<file path="src/rtl/dfr_matrix_multiply.sv">
// rtl/dfr_matrix_multiply.sv - output-layer Y = X * W multiply engine with registered memory-port outputs
module dfr_matrix_multiply #(
  parameter int ADDR_WIDTH    = 32,
  parameter int DATA_WIDTH    = 32,
  parameter int X_ROWS        = 5,
  parameter int Y_COLS        = 5,
  parameter int X_COLS_Y_ROWS = 5
) (
  input  logic                  clk,
  input  logic                  rst,
  input  logic                  start,
  input  logic                  clr,
  output logic                  busy,
  output logic                  done,
  output logic [ADDR_WIDTH-1:0] x_addr,
  input  logic [DATA_WIDTH-1:0] x_data,
  output logic [ADDR_WIDTH-1:0] w_addr,
  input  logic [DATA_WIDTH-1:0] w_data,
  output logic [ADDR_WIDTH-1:0] y_addr,
  output logic [DATA_WIDTH-1:0] y_data,
  output logic                  y_we
);

  typedef enum logic [1:0] {IDLE, FETCH, MAC, WRITE} state_t;

  localparam logic [ADDR_WIDTH-1:0] ROW_LAST = ADDR_WIDTH'(X_ROWS - 1);
  localparam logic [ADDR_WIDTH-1:0] COL_LAST = ADDR_WIDTH'(Y_COLS - 1);
  localparam logic [ADDR_WIDTH-1:0] K_LAST   = ADDR_WIDTH'(X_COLS_Y_ROWS - 1);
  localparam logic [ADDR_WIDTH-1:0] K_N      = ADDR_WIDTH'(X_COLS_Y_ROWS);
  localparam logic [ADDR_WIDTH-1:0] C_N      = ADDR_WIDTH'(Y_COLS);
  localparam logic [ADDR_WIDTH-1:0] ONE      = ADDR_WIDTH'(1);

  state_t                    state, state_d;
  logic [ADDR_WIDTH-1:0]     i, j, k, i_d, j_d, k_d;
  logic [ADDR_WIDTH-1:0]     x_addr_d, w_addr_d, y_addr_d;
  logic [2*DATA_WIDTH-1:0]   acc, acc_d, prod, acc_sum;
  logic [DATA_WIDTH-1:0]     y_data_d;
  logic                      busy_d, done_d, y_we_d;
  logic                      last_elem;

  // Full-width product and wrapping accumulation; read data arrives in MAC for the FETCH address.
  assign prod      = (2*DATA_WIDTH)'(x_data) * (2*DATA_WIDTH)'(w_data);
  assign acc_sum   = acc + prod;
  assign last_elem = (i == ROW_LAST) && (j == COL_LAST);

  // Next-state and next-output logic; every output is computed here and registered below.
  always_comb begin
    state_d  = state;
    i_d      = i;
    j_d      = j;
    k_d      = k;
    acc_d    = acc;
    x_addr_d = x_addr;
    w_addr_d = w_addr;
    y_addr_d = y_addr;
    y_data_d = y_data;
    busy_d   = busy;
    done_d   = 1'b0;
    y_we_d   = 1'b0;
    case (state)
      IDLE: begin
        if (start) begin
          state_d  = FETCH;
          busy_d   = 1'b1;
          i_d      = '0;
          j_d      = '0;
          k_d      = '0;
          acc_d    = '0;
          x_addr_d = '0;
          w_addr_d = '0;
        end
      end
      FETCH: state_d = MAC;
      MAC: begin
        acc_d = acc_sum;
        if (k != K_LAST) begin
          k_d      = k + ONE;
          x_addr_d = i * K_N + k + ONE;
          w_addr_d = (k + ONE) * C_N + j;
          state_d  = FETCH;
        end else begin
          // The write strobe and data are registered here so they appear during WRITE.
          state_d  = WRITE;
          y_we_d   = 1'b1;
          y_addr_d = i * C_N + j;
          y_data_d = acc_sum[DATA_WIDTH-1:0];
          done_d   = last_elem;
        end
      end
      WRITE: begin
        acc_d = '0;
        k_d   = '0;
        if (j == COL_LAST) begin
          j_d = '0;
          i_d = (i == ROW_LAST) ? '0 : i + ONE;
        end else begin
          j_d = j + ONE;
        end
        if (last_elem) begin
          state_d = IDLE;
          busy_d  = 1'b0;
        end else begin
          state_d  = FETCH;
          x_addr_d = i_d * K_N;
          w_addr_d = j_d;
        end
      end
      default: state_d = IDLE;
    endcase
    // Soft reset wins over everything, including a same-cycle start.
    if (clr) begin
      state_d  = IDLE;
      i_d      = '0;
      j_d      = '0;
      k_d      = '0;
      acc_d    = '0;
      x_addr_d = '0;
      w_addr_d = '0;
      y_addr_d = '0;
      y_data_d = '0;
      busy_d   = 1'b0;
      done_d   = 1'b0;
      y_we_d   = 1'b0;
    end
  end

  // State and output registers with asynchronous active-low reset.
  always_ff @(posedge clk or negedge rst) begin
    if (!rst) begin
      state  <= IDLE;
      i      <= '0;
      j      <= '0;
      k      <= '0;
      acc    <= '0;
      x_addr <= '0;
      w_addr <= '0;
      y_addr <= '0;
      y_data <= '0;
      busy   <= 1'b0;
      done   <= 1'b0;
      y_we   <= 1'b0;
    end else begin
      state  <= state_d;
      i      <= i_d;
      j      <= j_d;
      k      <= k_d;
      acc    <= acc_d;
      x_addr <= x_addr_d;
      w_addr <= w_addr_d;
      y_addr <= y_addr_d;
      y_data <= y_data_d;
      busy   <= busy_d;
      done   <= done_d;
      y_we   <= y_we_d;
    end
  end

endmodule

</file>
<file path="config.mk">
export PLATFORM = asap7
export DESIGN_NAME = dfr_matrix_multiply
export DESIGN_NICKNAME = d
export VERILOG_FILES = /design/src/rtl/dfr_matrix_multiply.sv
export SDC_FILE = /design/constraint.sdc
export NUM_CORES = 2
export LEC_CHECK = 0
export BUFFER_PORTS_ARGS = -buffer_cell BUFx4_ASAP7_75t_R
export CAP_MARGIN = 10
export CORE_MARGIN = 1.2
export CORE_UTILIZATION = 64
export CORNER = WC
export CTS_BUF_LIST = BUFx16f_ASAP7_75t_R
export DETAILED_ROUTE_END_ITERATION = 10
export GPL_ROUTABILITY_DRIVEN = 0
export GPL_TIMING_DRIVEN = 0
export PLACE_DENSITY = 0.84
export SLEW_MARGIN = 20
export SYNTH_ARGS = -nofsm -noshare
export SYNTH_HDL_FRONTEND = slang
export SYNTH_SLANG_ARGS = --single-unit
</file>
<file path="constraint.sdc">
# times in ps, capacitances in fF
create_clock -name clk -period 2820 [get_ports clk]
set_input_delay 282 -clock clk [delete_from_list [all_inputs] [get_ports clk]]
set_output_delay 282 -clock clk [all_outputs]
set_load 0.5 [all_outputs]
</file>
# Yosys cells after proc, flatten, opt, wreduce, memory -nomap -nowiden
# Cells that the tools add are included.
# Widths: inputs -> output; s select.
op_classes:
  n_addsub: 8
  mul: 4
  n_eq_ne: 11
  muxes: 44
  reduce_logical: 11
op_table:
  columns: ["op", "count"]
  rows:
  - ["$mux 32", 21]
  - ["$pmux 32 s3", 3]
  - ["$pmux 64 s3", 1]
  - ["$add 32x1->32 const B", 4]
  - ["$mux 64", 2]
  - ["$pmux 32 s2", 2]
  - ["$add 32x32->32", 3]
  - ["$mul 32x3->32 const B", 3]
  - ["$add 64x64->64", 1]
  - ["$eq 32x3->1 const B", 2]
  - ["$mul 32x32->64", 1]
  - ["$ne 32x3->1 const B", 1]
  - ["$ne 3x3->1 const B", 4]
  - ["$mux 1", 10]
  - ["$pmux 2 s4", 1]
  - ["$mux 2", 3]
  - ["$reduce_and 2->1", 3]
  - ["$reduce_and 3->1", 2]
  - ["$eq 2x2->1 const B", 2]
  - ["$reduce_and 4->1", 1]
  - ["$reduce_bool 4->1", 1]
  - ["$reduce_bool 3->1", 1]
  - ["$eq 2x1->1 const B", 1]
  - ["$logic_not 2->1", 1]
  - ["other kinds (4)", 4]
word_totals:
  reg_bits: 293
  inputBits: 68
  out_inout_bits: 131
  elab_cells: 90

# Depth between registers and ports, before layout
logic_depth:
  depth_word: 8
  mapped_depth: 39
  mapped_depth_nobuf: 36

# Worst setup path after synthesis
# No wires, ideal clock.
synth_path:
  path_kind: "in2reg"
  startpoint: "input port w_data[0]"
  endpoint: "register y_data[31]"
  setup_time_ps: 36.6
  arrival_ps: 2221.5
  t_required_ps: 2783.4
  setup_slack_ps: 561.9
  path_stages: 38
  n_path_buf: 3
  cell_sequence: "BUFx2 BUFx2 BUFx2 NAND2x1 FAx1 INVx1 FAx1 FAx1 XNOR2x2 XNOR2x2 AND3x1 FAx1 XNOR2x2 OA21x2 OA21x2 OA22x2 OAI21x1 AO22x1 [... 2 more ...] OA221x2 OA222x2 OA222x2 OA21x2 MAJx2 MAJx2 OR4x1 AO32x1 OA211x2 MAJx2 MAJx2 MAJx2 MAJx2 MAJx2 MAJx2 XNOR2x2 OA21x2 NOR2x1"
synth_between:
  elab_chain_cells: 5
synth_rtl:
  columns: ["item", "line_no", "rtl"]
  rows:
  - ["start, declared", "18", "input logic [DATA_WIDTH-1:0] w_data,"]
  - ["$mul 32x32->64", "42", "assign prod = (2*DATA_WIDTH)'(x_data) * (2*DATA_WIDTH)'(w_data);"]
  - ["$add 64x64->64", "43", "assign acc_sum = acc + prod;"]
  - ["$mux 32", "76", "if (k != K_LAST) begin"]
  - ["$mux 32", "60", "case (state)"]
  - ["$mux 32", "111", "if (clr) begin"]
  - ["end signal, assigned", "151", "y_data <= y_data_d;"]
  - ["end, declared", "20", "output logic [DATA_WIDTH-1:0] y_data,"]
# Every way passes these cells. The select of a mux whose other input is x is not followed.
# A chain may end at the register's enable or synchronous reset.

# Final worst setup path
# Ends and elaborated chain as after synthesis.

==> results <==
- In the routed design, unresolved DRC markers number 0.
- In this design, the stage delay of the slowest critical-path cell is between 100 and 150 ps.
- Wire segments on M3 add up to 8.30 mm in the final route.
- For the worst setup path, the data required time is 2889 ps.
- The endpoint class of the critical path is a flop.
- The clock drives between 200 and 300 sinks.
- The TritonCTS clock tree is built.
- In this run, synthesis produced a sequential element count of 261.
- The initial cell density of the core is 64.6%.
- The share of post-route cells with drive strength above 1 is a little over 40%.
- The highest-utilization routing layer at the global route stage is M3.
- The count of cells resized by post-cts repair is 0.
- Global routing used 38.7% of the available M3 tracks.
- The horizontal die dimension is ~33 um.
- After detailed routing, the average wire length per cell comes to roughly 2.8 um.
- Global routing consumed, on the M2 layer, between 30% and 40% of the routing resources.
- The proportion of synthesized flip-flops having asynchronous set or reset is 100%.
- The path class of the lowest-slack min-delay path is reg -> reg.
- The kind of start point of the critical path is an input port.
- The M4 wire length is between 2 and 2.5 mm.
- Entering global routing, the biggest net connects 80 pins.
- The flow ran to the end, and the final reports show no timing, DRC or antenna violations.
- FAx1 takes more of the synthesized area than any other cell.
- The core outline area is a little over 900 um2.
- The vertical extent of the die is around 33 um.
- The number of pins exceeding their max-slew limit in the final report is 0.
- The final HPWL from detailed placement is between 10 and 15 mm.
- CTS built an H-tree with a depth of 1.
- The critical path is of the in -> reg type.
- After synthesis, the netlist uses 46 different library cells.
- After technology mapping, the gate count stands at around 4900.
- The cts-stage hold buffer count is 0.
- The wire length of the first global-routing pass is 23.3 mm.
- The max capacitance violation total is 0.
- The maximum net fanout on the critical path is 10.
- Counting the fill cells in the layout gives 4739.
- After detailed routing, the total wire length is 15.7 mm.
- The clock-pin slew on the worst setup and hold paths is 25 ps.
- Sequential cells were found to cover ~17% of the synthesized design area.
- In the layout the commonest cells are 905 x INVx1, 567 x AND2x2, 487 x FAx1, 443 x XNOR2x2, 334 x BUFx2.
- The cell area after synthesis is roughly 600 um2.
- The number of cells in the finished layout apart from fillers is approximately 5700.
- After synthesis, the mean cell area works out to around 0.12 um2.
- For the final routed database, the setup TNS stands at 0 ps.
- By area the synthesized netlist is led by FAx1 17%, DFFASRHQNx1 17%, XNOR2x2 12%.
- The cell count after placement is between 5000 and 6000.
- In this run the core area contains 112 standard-cell rows.
- The achievable clock frequency is around 420 MHz.
- The clock latency of the later-clocked register in the worst-skew pair is 110 ps.
- The total cell area at the placement stage is about 630 um2.
- The area growth from synthesis to final layout is 8.09%.
- The count of buffers added on input and output ports is 183.
- The total congestion overflow after global routing is 0.
- Setup violations remaining at the end of the flow were counted as 0.
- The area share of the largest cell type after synthesis is between 10% and 20%.
- The M2 wire length is 4.17 mm.
- The final layout contains 5921 nets.
- The detailed router finished its first iteration with ~1100 violations.
- The most numerous cell type found on the critical path is MAJx2.
- The worst path needs ~2400 ps of the cycle, external delays included.
- The deepest clock path buffer count is 3.
- Counting the buffers created by CTS gives 19.
- At the worst endpoint, the arrival time is 2449 ps.
- The number of diodes added for antenna fixing is 0.
- In this run the clock root is driven by a BUFx16f.
- The via count of the first global-routing pass is ~40000.
- The total number of yosys warnings is 1.
- Hold timing on the final database bottoms out at a slack of around 83 ps.
- For this run, global-route usage on M4 was measured as under 10%.
- The worst clock skew on the final layout is between 10 and 15 ps.
- The finished cells cover about 640 um2.
- The primary flip-flop cell chosen by synthesis mapping is DFFASRHQNx1.
- At the pin with the least slew margin, the transition time is 230 ps.
- The remaining max-slew budget at the tightest pin is 28.2%.
- Setup repair after global routing left no endpoint under its margin.
- The number of vias in the routed layout is between 40000 and 50000.
- The slowest cell on the critical path is FAx1.
- The number of top-level design ports is between 150 and 200.
- The number of hold violations in the final report came to 0.
- In this run the remaining antenna-violating nets after routing total 0.
- The count of buffers added by post-CTS timing repair for setup is 0.
- The die covers approximately 1100 um2.
- The final critical path takes up a little over four fifths of the cycle.
- The total iterations of the first detailed-routing run is 6.
- The via-per-instance ratio is just under 8.
- The library cell used most frequently in the layout, excluding fill and tap cells, is INVx1.
- Across every metal layer, demand over resource in global routing totals roughly 17%.
-- kinds of logic after synthesis --
logic type / share of synthesized area (%)
compound gates: 15.3
xor+xnor: 16.1
fa+ha+maj: 19.8
buf+inv: 10.9
flops: 16.7
other cells: 0.00737
simple gates: 21.2
-- worst max-delay path, delay by kind of cell --
kind / cells / cell delay, ps
fa+ha+maj: 14 / 956
xor+xnor: 4 / 263
simple gates: 4 / 159
compound gates: 12 / 532
buf+inv: 4 / 245
-- synth_stat cells, types with 2 or more instances --
master and instances:
OA22x2 9, NOR2x1 121, OR5x1 23, NOR3x1 6
MAJx2 140, XNOR2x1 3, NAND3x1 12, OA221x2 2
XOR2x2 148, AO31x2 8, AO221x1 21, AO22x1 71
AOI21x1 28, AO222x2 10, AND2x2 567, OA211x2 59
AND5x1 11, OA31x2 9, BUFx4 2, INVx1 904
NAND2x1 249, BUFx2 330, OA222x2 14, AO21x1 193
XNOR2x2 443, AOI22x1 7, FAx1 487, BUFx4f 2
AND4x1 36, BUFx3 9, OA21x2 107, AO32x1 66
AOI211x1 7, OA33x2 2, OAI21x1 63, AND3x1 109
OR3x1 129, OAI22x1 74, DFFASRHQNx1 261, AOI221x1 3
OR2x2 113, OR4x1 28, AO211x2 6
-- registers in the layout (all words and copies together), names as in the netlist --
register	flops
done	1
y_data	32
y_addr	32
w_addr	32
x_addr	32
state	2
acc	32
y_we	1
busy	1
j	32
k	32
i	32
-- per-stage QoR --
step                utilization (%)  worst slack, ps
floorplan                         -              562
global placement               68.7              384
detailed placement             68.9              369
CTS                            69.8              465
global route                   69.8              394
finish                         69.8              441
-- metal layers --
layer  vias to the layer above  share of wire, %
M6                           0              0.13
M2                       25100                27
M4                         492                16
M3                        4122                53
M1                       15100                 -
M7                           -                 0
M5                          14               4.6
-- cell type report --
type	count	area (um2)	area share, %
multi-input combinational	3385	430	67.0
tap	281	8.19	1.28
timing repair buffer	190	20.4	3.18
tie	261	11.4	1.78
buffer	344	25.4	3.96
inverter	904	39.5	6.16
sequential	261	98.9	15.4
clock inverter	14	1.92	0.300
clock buffer	19	6.09	0.950
-- final timing paths --
| check | cells after the start | slack (ps) | endpoint | start |
|---|---|---|---|---|
| setup / recovery | 38 | 441 | y_data[31]$_DFFE_PN0P_ | w_data[0] |
| hold / removal | 1 | 83 | w_addr[4]$_DFFE_PN0P_ | w_addr[4]$_DFFE_PN0P_ |
| setup reg to reg | 34 | 751 | y_data[31]$_DFFE_PN0P_ | acc[6]$_DFFE_PN0P_ |
| hold reg to reg | 1 | 83 | w_addr[4]$_DFFE_PN0P_ | w_addr[4]$_DFFE_PN0P_ |
| max in group asynchronous | 2 | 2496 | acc[7]$_DFFE_PN0P_ | rst |
| min in group asynchronous | 1 | 166 | x_addr[21]$_DFFE_PN0P_ | rst |
Power is not shown: default switching activity piles up to over one toggle a cycle in this logic, so the estimate is an artifact.
